## src/rtl/lgn_pkg.sv

```systemverilog
`default_nettype none
// +--------------------------------------------------------------------------+
// | lgn_pkg : shared defaults, width helpers and head FSM encoding            |
// | rev 1.0                                                                   |
// +--------------------------------------------------------------------------+
package lgn_pkg;

  localparam int CATEGORIES_DEF        = 10;
  localparam int BITS_PER_CATEGORY_DEF = 512;
  localparam int CHUNK_DEF             = 64;

  // Sum must hold the full per-frame count, hence the +1.
  function automatic int sum_width(input int bits);
    return $clog2(bits + 1);
  endfunction

  function automatic int idx_width(input int cats);
    return (cats > 1) ? $clog2(cats) : 1;
  endfunction

  typedef enum logic [1:0] {
    ST_ACCUM = 2'd0,
    ST_SCAN  = 2'd1,
    ST_OUT   = 2'd2
  } state_t;

endpackage
`default_nettype wire

```

## src/rtl/lgn_class_head_seq_if.sv

```systemverilog
`default_nettype none
// +--------------------------------------------------------------------------+
// | lgn_class_head_seq_if : input beat stream and result stream of the head   |
// | rev 1.0                                                                   |
// +--------------------------------------------------------------------------+
interface lgn_class_head_seq_if import lgn_pkg::*; #(
  parameter int CATEGORIES = CATEGORIES_DEF,
  parameter int CHUNK      = CHUNK_DEF,
  parameter int SUM_W      = sum_width(BITS_PER_CATEGORY_DEF),
  parameter int IDX_W      = idx_width(CATEGORIES_DEF)
);

  logic                        in_valid;
  logic                        in_ready;
  logic [CATEGORIES*CHUNK-1:0] in_bits;
  logic                        in_last;

  logic                        out_valid;
  logic                        out_ready;
  logic [IDX_W-1:0]            out_index;
  logic [SUM_W-1:0]            out_value;
  logic [SUM_W-1:0]            out_margin;
  logic                        out_overflow;

  modport master (
    output in_valid, in_bits, in_last, out_ready,
    input  in_ready, out_valid, out_index, out_value, out_margin, out_overflow
  );

  modport slave (
    input  in_valid, in_bits, in_last, out_ready,
    output in_ready, out_valid, out_index, out_value, out_margin, out_overflow
  );

endinterface
`default_nettype wire

```

## src/rtl/popcount_chunk.sv

```systemverilog
`default_nettype none
// +--------------------------------------------------------------------------+
// | popcount_chunk : combinational count of set bits in an N-bit slice        |
// | rev 1.0                                                                   |
// +--------------------------------------------------------------------------+
module popcount_chunk #(
  parameter int N = 64,
  parameter int W = $clog2(N + 1)
) (
  input  wire logic [N-1:0] bits,
  output logic      [W-1:0] count
);

  always_comb begin
    count = '0;
    for (int i = 0; i < N; i++) begin
      count = count + W'(bits[i]);
    end
  end

endmodule
`default_nettype wire

```

## src/rtl/lgn_class_head_seq.sv

```systemverilog
`default_nettype none
// +--------------------------------------------------------------------------+
// | lgn_class_head_seq : streaming per-category popcount with serial arg-max  |
// | rev 1.0                                                                   |
// +--------------------------------------------------------------------------+
module lgn_class_head_seq import lgn_pkg::*; #(
  parameter int CATEGORIES        = CATEGORIES_DEF,
  parameter int BITS_PER_CATEGORY = BITS_PER_CATEGORY_DEF,
  parameter int CHUNK             = CHUNK_DEF,
  parameter int SUM_W             = sum_width(BITS_PER_CATEGORY),
  parameter int IDX_W             = idx_width(CATEGORIES)
) (
  input wire logic             clk,
  input wire logic             rst,
  lgn_class_head_seq_if.slave  bus
);

  localparam int BEATS  = BITS_PER_CATEGORY / CHUNK;
  localparam int CNT_W  = $clog2(CHUNK + 1);
  localparam int BEAT_W = $clog2(BEATS + 1);

  state_t           state;
  logic [SUM_W-1:0] sums [CATEGORIES];
  logic [BEAT_W-1:0] beats;
  logic             overflow;

  logic [IDX_W-1:0] scan_k;
  logic             scan_done;
  logic [SUM_W-1:0] best;
  logic [SUM_W-1:0] second;
  logic [IDX_W-1:0] best_idx;

  logic             in_ready_reg;
  logic             out_valid_reg;
  logic [IDX_W-1:0] out_index_reg;
  logic [SUM_W-1:0] out_value_reg;
  logic [SUM_W-1:0] out_margin_reg;
  logic             out_overflow_reg;

  logic [CNT_W-1:0] chunk_cnt [CATEGORIES];
  logic [SUM_W-1:0] cur;
  logic             take;

  generate
    for (genvar c = 0; c < CATEGORIES; c++) begin : g_pop
      popcount_chunk #(.N(CHUNK)) u_pop (
        .bits  (bus.in_bits[c*CHUNK +: CHUNK]),
        .count (chunk_cnt[c])
      );
    end
  endgenerate

  assign take = bus.in_valid & in_ready_reg;
  assign cur  = sums[scan_k];

  assign bus.in_ready     = in_ready_reg;
  assign bus.out_valid    = out_valid_reg;
  assign bus.out_index    = out_index_reg;
  assign bus.out_value    = out_value_reg;
  assign bus.out_margin   = out_margin_reg;
  assign bus.out_overflow = out_overflow_reg;

  // Clamp instead of wrapping so an over-long frame still ranks sensibly.
  function automatic logic [SUM_W-1:0] sat_add(input logic [SUM_W-1:0] a,
                                               input logic [CNT_W-1:0] b);
    logic [SUM_W:0] t;
    t = {1'b0, a} + (SUM_W+1)'(b);
    return t[SUM_W] ? '1 : t[SUM_W-1:0];
  endfunction

  always_ff @(posedge clk) begin
    if (rst) begin
      state     <= ST_ACCUM;
      for (int c = 0; c < CATEGORIES; c++) sums[c] <= '0;
      beats     <= '0;
      overflow  <= 1'b0;
      scan_k    <= '0;
      scan_done <= 1'b0;
      best      <= '0;
      second    <= '0;
      best_idx  <= '0;
      in_ready_reg     <= 1'b1;
      out_valid_reg    <= 1'b0;
      out_index_reg    <= '0;
      out_value_reg    <= '0;
      out_margin_reg   <= '0;
      out_overflow_reg <= 1'b0;
    end else begin
      case (state)
        ST_ACCUM: begin
          if (take) begin
            for (int c = 0; c < CATEGORIES; c++) begin
              sums[c] <= sat_add(sums[c], chunk_cnt[c]);
            end
            if (beats == BEAT_W'(BEATS)) overflow <= 1'b1;
            else                         beats    <= beats + BEAT_W'(1);
            if (bus.in_last) begin
              state        <= ST_SCAN;
              in_ready_reg <= 1'b0;
              scan_k       <= '0;
              scan_done    <= 1'b0;
            end
          end
        end

        ST_SCAN: begin
          if (scan_done) begin
            // Extra cycle so the margin subtract sees the final best/second.
            out_index_reg    <= best_idx;
            out_value_reg    <= best;
            out_margin_reg   <= best - second;
            out_overflow_reg <= overflow;
            out_valid_reg    <= 1'b1;
            state            <= ST_OUT;
          end else begin
            // Strict compare keeps the lowest index on ties.
            if (scan_k == '0) begin
              best     <= cur;
              best_idx <= '0;
              second   <= '0;
            end else if (cur > best) begin
              second   <= best;
              best     <= cur;
              best_idx <= scan_k;
            end else if (cur > second) begin
              second   <= cur;
            end
            if (scan_k == IDX_W'(CATEGORIES - 1)) scan_done <= 1'b1;
            else                                  scan_k    <= scan_k + IDX_W'(1);
          end
        end

        ST_OUT: begin
          if (bus.out_ready) begin
            for (int c = 0; c < CATEGORIES; c++) sums[c] <= '0;
            beats         <= '0;
            overflow      <= 1'b0;
            out_valid_reg <= 1'b0;
            in_ready_reg  <= 1'b1;
            state         <= ST_ACCUM;
          end
        end

        default: begin
          state         <= ST_ACCUM;
          in_ready_reg  <= 1'b1;
          out_valid_reg <= 1'b0;
        end
      endcase
    end
  end

endmodule
`default_nettype wire
```

## src/flat_wrapper.sv

```systemverilog
// flat-port wrapper written by rule: the top's interface ports become plain ports
module lgn_class_head_seq_flat import lgn_pkg::*;
#(
  parameter int CATEGORIES        = CATEGORIES_DEF,
  parameter int BITS_PER_CATEGORY = BITS_PER_CATEGORY_DEF,
  parameter int CHUNK             = CHUNK_DEF,
  parameter int SUM_W             = sum_width(BITS_PER_CATEGORY),
  parameter int IDX_W             = idx_width(CATEGORIES)
)
  (clk, rst, bus_in_valid, bus_in_bits, bus_in_last, bus_out_ready, bus_in_ready, bus_out_valid, bus_out_index, bus_out_value, bus_out_margin, bus_out_overflow);
  lgn_class_head_seq_if #(.CATEGORIES(CATEGORIES), .CHUNK(CHUNK), .SUM_W(SUM_W), .IDX_W(IDX_W)) bus_i ();
  input wire logic clk;
  input wire logic rst;
  input wire logic [$bits(bus_i.in_valid)-1:0] bus_in_valid;
  input wire logic [$bits(bus_i.in_bits)-1:0] bus_in_bits;
  input wire logic [$bits(bus_i.in_last)-1:0] bus_in_last;
  input wire logic [$bits(bus_i.out_ready)-1:0] bus_out_ready;
  output wire logic [$bits(bus_i.in_ready)-1:0] bus_in_ready;
  output wire logic [$bits(bus_i.out_valid)-1:0] bus_out_valid;
  output wire logic [$bits(bus_i.out_index)-1:0] bus_out_index;
  output wire logic [$bits(bus_i.out_value)-1:0] bus_out_value;
  output wire logic [$bits(bus_i.out_margin)-1:0] bus_out_margin;
  output wire logic [$bits(bus_i.out_overflow)-1:0] bus_out_overflow;
  assign bus_i.in_valid = bus_in_valid;
  assign bus_i.in_bits = bus_in_bits;
  assign bus_i.in_last = bus_in_last;
  assign bus_i.out_ready = bus_out_ready;
  assign bus_in_ready = bus_i.in_ready;
  assign bus_out_valid = bus_i.out_valid;
  assign bus_out_index = bus_i.out_index;
  assign bus_out_value = bus_i.out_value;
  assign bus_out_margin = bus_i.out_margin;
  assign bus_out_overflow = bus_i.out_overflow;
  lgn_class_head_seq #(.CATEGORIES(CATEGORIES), .BITS_PER_CATEGORY(BITS_PER_CATEGORY), .CHUNK(CHUNK), .SUM_W(SUM_W), .IDX_W(IDX_W)) u_core (.clk(clk), .rst(rst), .bus(bus_i));
endmodule
```

## config.mk

```make
export PLATFORM = ihp-sg13g2
export DESIGN_NAME = lgn_class_head_seq_flat
export DESIGN_NICKNAME = d
export VERILOG_FILES = /design/src/rtl/lgn_pkg.sv /design/src/rtl/lgn_class_head_seq_if.sv /design/src/rtl/popcount_chunk.sv /design/src/rtl/lgn_class_head_seq.sv /design/src/flat_wrapper.sv
export SDC_FILE = /design/constraint.sdc
export NUM_CORES = 1
export LEC_CHECK = 0
export ABC_AREA = 1
export BUFFER_PORTS_ARGS = -buffer_cell sg13g2_buf_2
export CELL_PAD_IN_SITES_DETAIL_PLACEMENT = 1
export CELL_PAD_IN_SITES_GLOBAL_PLACEMENT = 1
export CORE_ASPECT_RATIO = 0.7
export CORE_MARGIN = 20
export CORE_UTILIZATION = 44
export CTS_CLUSTER_SIZE = 5
export DETAILED_ROUTE_END_ITERATION = 7
export PLACE_DENSITY_LB_ADDON = 0.1
export SYNTH_ARGS = -nofsm -noshare
export SYNTH_HDL_FRONTEND = slang
export SYNTH_SLANG_ARGS = --single-unit
```

## constraint.sdc

```tcl
create_clock -name clk -period 5.29 [get_ports clk]
set_clock_uncertainty 0.05 [all_clocks]
set_input_delay 1.058 -clock clk [delete_from_list [all_inputs] [get_ports clk]]
set_output_delay 1.058 -clock clk [all_outputs]
set_load 0.02 [all_outputs]
```

==> run_results.csv, run 1 <==
group,metric,value,unit
floorplan,taps,0,
critical_path,crit_arrival,4810,ps
flow_run,max_cap_viol_count,0,
cts,cts_tree,"built",
floorplan,start_util,0.445,
cts,cts_root_buffer,"buf_16",
detailed_routing,post_drt_wl_per_cell,22.0,um
finish,top_register,"u_core.sums",
critical_path,cp-start-kind,"input port",
detailed_routing,drtIter0Drc,1117,
sta,grt_setup_unrepaired,"no",
synthesis,synth_cell_type_count,38,
run_status,outcome,"finished, violations left",
detailed_routing,vias_per_cell,5.26,
place,dp_hpwl,135000,um
detailed_routing,vias,35606,
detailed_routing,drt-total-wl,149000,um
cts,cts_setup_buffers,0,
critical_path,end_kind,"register",
cts,clockBufferDepth,3,
finish,largest_reg_flops,100,
grt,grt_pass1_wl,234000,um
finish,drive_gt1_frac,0.137,
place,place_inst,6711,
sta,final.setup.tns,0,ps
sta,drv_fanout,1,
critical_path,slowest_stage,"nand3_1",
finish,nNetsFinal,7407,
grt,overflow,0,
detailed_routing,wl_metal4,1720,um
synthesis,ys_ff_latch,167,
grt,grt_use_total,0.109,
synthesis,synth_top_area_frac,0.181,
cts,cts_hold_buf,0,
finish,instances_no_fill,6767,
floorplan,row_count,82,
floorplan,die_h,353,um
sta,max-slew-margin-rel,0.855,
run_status,violations,"max-fanout violations",
sta,hold_viol,0,
floorplan,fp.coreArea,139000,um2
finish,syn2layout_area_growth,13.1,%
min_path,min_to,"u_core.bus.out_index[3]",
place,gp_routability_congestion,0.584,
synthesis,yosysSeqAreaShare,0.133,
grt,grt_pass1_vias,38480,
critical_path,cpPeakStageDelay,200,ps
finish,post-route-util,0.503,
sta,worstMarginPinSlew,363,ps
grt,antenna_found_initial,0,
floorplan,die_w,487,um
place,port-buffer-count,671,
critical_path,reg2reg_from,"u_core.sums[3][0]",
detailed_routing,drc,0,
cts,clock_latency,310,ps
critical_path,worst_r2r_path_depth,32,
cts,cts_resized,0,
finish,final_common_cell,"nand2_1",
finish,design_area,69700,um2
min_path,holdCritStartpoint,"u_core.best_idx[3]",
synthesis,synth-warning-count,7,
floorplan,num_io_pins,672,
synthesis,synth_area_per_cell,10.3,um2
detailed_routing,wl_metal2,78100,um
min_path,min_path_cells,2,
cts,clk_pin_slew_worst_paths,20,ps
sta,finalSetupViolations,0,
synthesis,synth_cells,5961,
critical_path,cp_common_cell,"nand2_2",
sta,fmax,213,MHz
synthesis,yosys-top-cells-area,"xnor2_1, nand2_1, dfrbpq_1",
critical_path,crit_type,"in -> reg",
cts,htreeDepth,5,
detailed_routing,firstDrtPassIters,5,
critical_path,crit_fanout,6,
critical_path,critPathRequiredTime,5410,ps
critical_path,r2r_slack,1420,ps
detailed_routing,routed-wl-metal3,68800,um
cts,cts-buffers-inserted,49,
detailed_routing,final_antenna_net_count,0,
sta,period_needed,4690,ps
critical_path,rr_endpoint,"u_core.sums[3][2]",
synthesis,netlist_area,61600,um2
grt,grt_max_degree,17,
place,dpl_cell_area,67400,um2
sta,fin_crit_sh,0.887,
floorplan,die-area,172000,um2
cts,clock_sinks,167,
min_path,hp-class,"reg -> reg",
finish,final_cell_mix,"nand2_1, inv_1, xnor2_1",
synthesis,synth_top_area_cell,"xnor2_1",
finish,diodes,0,
sta,drv_slew,0,
## worst max-delay path by stage
stage	start	endpoint	slack, ps	cells after the start
floorplan	bus_in_bits[320]	u_core.sums[5][8]	1000	33
global placement	bus_in_bits[13]	u_core.sums[0][7]	580	35
detailed placement	bus_in_bits[320]	u_core.sums[5][0]	380	33
CTS	bus_in_bits[320]	u_core.sums[5][8]	660	33
global route	bus_in_bits[369]	u_core.sums[5][0]	170	38
finish	bus_in_bits[320]	u_core.sums[5][0]	600	33
## kinds of logic (layout without fill, tap and decap cells)
group,Yosys count,in the layout,synth area share
and+or+nand+nor,2868,2868,0.382
buffers and inverters,1058,1698,0.113
xor gates and xnor gates,1046,1046,0.246
DFF,167,167,0.133
other,1,167,0.000118
AOI/OAI and AO/OA,821,821,0.126
## Yosys cell counts
| library cell | instances |
|---|---|
| nand2_1 | 1229 |
| inv_1 | 870 |
| xnor2_1 | 768 |
| a21oi_1 | 494 |
| nand3_1 | 486 |
| nor2_1 | 390 |
| xor2_1 | 278 |
| o21ai_1 | 253 |
| nand2b_1 | 225 |
| nor2b_1 | 199 |
| dfrbpq_1 | 167 |
| nand2_2 | 154 |
| buf_1 | 92 |
| and2_1 | 85 |
| a21o_1 | 50 |
| or2_1 | 40 |
| buf_2 | 29 |
| buf_4 | 24 |
| nand2b_2 | 17 |
| nor3_1 | 16 |
| a21oi_2 | 14 |
| buf_8 | 14 |
| inv_2 | 13 |
| nand3b_1 | 13 |
| buf_16 | 10 |
| a221oi_1 | 5 |
| a22oi_1 | 4 |
| nand4_1 | 4 |
| dlygate4sd2_1 | 3 |
| inv_4 | 3 |
| nor2b_2 | 3 |
| and3_1 | 2 |
| nor4_1 | 2 |
| a21o_2 | 1 |
| and2_2 | 1 |
| nor2_2 | 1 |
| or2_2 | 1 |
| tiehi | 1 |
## per-stage QoR
stage	setup slack, ps	hold WS [ps]
floorplan	1000	219
global placement	582	234
CTS	664	210
detailed placement	376	236
finish	600	238
global route	175	185
## critical path, delay by kind of cell
family,cells,cell delay (ps)
compound gates,1,100
xor+xnor,13,2070
buf+inv,4,330
simple gates,15,1250
## layer usage
metal	up-vias	track usage	share of wire
Metal5	-	0	0
Metal4	0	0.000647	0.012
Metal3	258	0.189	0.46
Metal2	15404	0.251	0.53
Metal1	19944	-	-
## final cells by class
class                   instances  area [um2]
clock inverters                 7        38.1
inverters                     886        4860
flip-flops and latches        167        8180
multi-input cells            4735       46500
repair buffers                756        6710
fillers                     11298       68800
tie cells                     167        1210
clock buffers                  49        2220
Power of run 1 is left out: the tool's default activity adds up to more than one toggle a clock period on the data nets, which glitch-free logic cannot reach.
==> run 2: changes to the inputs <==
CELL_PAD_IN_SITES_DETAIL_PLACEMENT = not set   (was 1)
CELL_PAD_IN_SITES_GLOBAL_PLACEMENT = not set   (was 1)
CORE_UTILIZATION = 55   (was 44)
PLACE_DENSITY = 0.77   (was not set)
PLACE_DENSITY_LB_ADDON = not set   (was 0.1)
==> run 2 against run 1 <==
Effect of this change: the run still ends with max-fanout violations unresolved; first-iteration DRC count is 23% higher; critical path depth is 4 lower; routed wire length is 9.9% lower; global-route usage is 1.1 points higher; register-to-register slack better by 20 ps; sequential share of layout area hardly changed; maximum frequency is 1.7% higher; count of clock-buffer cells in the layout stayed put; worst hold slack better by 6.8 ps; die area is 18% lower; final cell count hardly changed; critical endpoint unchanged.
==> run_results.csv, run 2 (same netlist as run 1, synthesis figures left out) <==
group,metric,value,unit
finish,drive_gt1_frac,0.137,
sta,hold-worst-slack,245,ps
critical_path,cpPeakStageDelay,220,ps
cts,htreeDepth,5,
detailed_routing,drc,0,
sta,grt_setup_unrepaired,"no",
cts,clockBufferDepth,3,
grt,grt_pass1_wl,210000,um
cts,clk_pin_slew_worst_paths,20,ps
cts,cts_tree,"built",
cts,cts_root_buffer,"buf_16",
detailed_routing,post_drt_wl_per_cell,19.8,um
sta,fmax,217,MHz
finish,top_register,"u_core.sums",
min_path,hp-class,"reg -> reg",
critical_path,crit_arrival,4720,ps
critical_path,cp-start-kind,"input port",
sta,fin_crit_sh,0.871,
finish,syn2layout_area_growth,13.1,%
finish,final_common_cell,"nand2_1",
critical_path,critPathRequiredTime,5400,ps
finish,largest_reg_flops,100,
critical_path,end_kind,"register",
flow_run,max_cap_viol_count,0,
finish,nFillCells,6391,
critical_path,cp_common_cell,"xnor2_1",
detailed_routing,vias_per_cell,5.27,
critical_path,crit_type,"in -> reg",
run_status,outcome,"finished, violations left",
cts,cts_hold_buf,0,
grt,grt_use_total,0.120,
place,port-buffer-count,671,
finish,register_area,8180,um2
floorplan,fp.coreArea,110000,um2
sta,finalSetupViolations,0,
finish,final_cell_mix,"nand2_1, inv_1, xnor2_1",
finish,instances_no_fill,6766,
cts,cts-buffers-inserted,49,
floorplan,die_w,440,um
cts,cts_resized,0,
grt,overflow,0,
sta,final.setup.tns,0,ps
cts,cts_setup_buffers,0,
detailed_routing,vias,35660,
grt,antenna_found_initial,0,
detailed_routing,drtIter0Drc,1373,
sta,worstMarginPinSlew,369,ps
critical_path,crit_fanout,8,
floorplan,num_io_pins,672,
sta,hold_viol,0,
floorplan,start_util,0.559,
grt,grt_pass1_vias,35730,
run_status,violations,"max-fanout violations",
critical_path,path_buf_inv,2,
finish,nNetsFinal,7406,
cts,clock_latency,290,ps
sta,drv_slew,0,
sta,period_needed,4610,ps
critical_path,cp_top_family,"XOR/XNOR gates",
detailed_routing,firstDrtPassIters,5,
floorplan,die_h,320,um
grt,grt_max_degree,17,
place,gp_routability_congestion,0.631,
finish,diodes,0,
place,place_inst,6710,
finish,multi_input_area,46500,um2
floorplan,taps,0,
sta,max-slew-margin-rel,0.853,
critical_path,slowest_stage,"buf_1",
floorplan,row_count,73,
cts,clock_sinks,167,
sta,drv_fanout,1,
floorplan,die-area,141000,um2
detailed_routing,final_antenna_net_count,0,
detailed_routing,drt-total-wl,134000,um
finish,post-route-util,0.632,
place,dp_hpwl,119000,um
==> run 2: area by class of cell <==
type	count	share of cell area
inverter	886	0.0698
clock inverter	7	0.000547
sequential	167	0.117
clock buffer	49	0.0319
timing repair buffer	755	0.0961
tie	167	0.0174
multi-input combinational	4735	0.667
==> run 2: layer usage <==
layer	vias to the layer above	wire length, um	track usage
Metal2	15211	68000	0.274
Metal3	531	62500	0.209
Metal5	-	97	0.000144
Metal1	19912	-	-
Metal4	6	3440	0.00164
==> run 2: through the flow <==
| step | instance area [um2] | setup WS (ps) |
|---|---|---|
| global placement | 67400 | 626 |
| detailed placement | 67400 | 415 |
| finish | 69700 | 680 |
| global route | 69700 | 134 |
| floorplan | 62800 | 1000 |
| CTS | 69700 | 680 |
==> run 2: worst min-delay path, stage by stage, from the launching register on <==
cell and delay [ps]:
dfrbpq_1 160, inv_1 40, a21oi_1 50
==> run 2: final timing paths <==
path / from / to / slack [ps] / depth (start not counted)
setup reg to reg: u_core.sums[8][0] / u_core.sums[8][6] / 1440 / 32
setup / recovery: bus_in_bits[349] / u_core.sums[5][0] / 680 / 29
hold / removal: u_core.best_idx[2] / u_core.best_idx[2] / 240 / 2
hold reg to reg: u_core.best_idx[2] / u_core.best_idx[2] / 240 / 2
Power of run 2 is left out for the same reason.
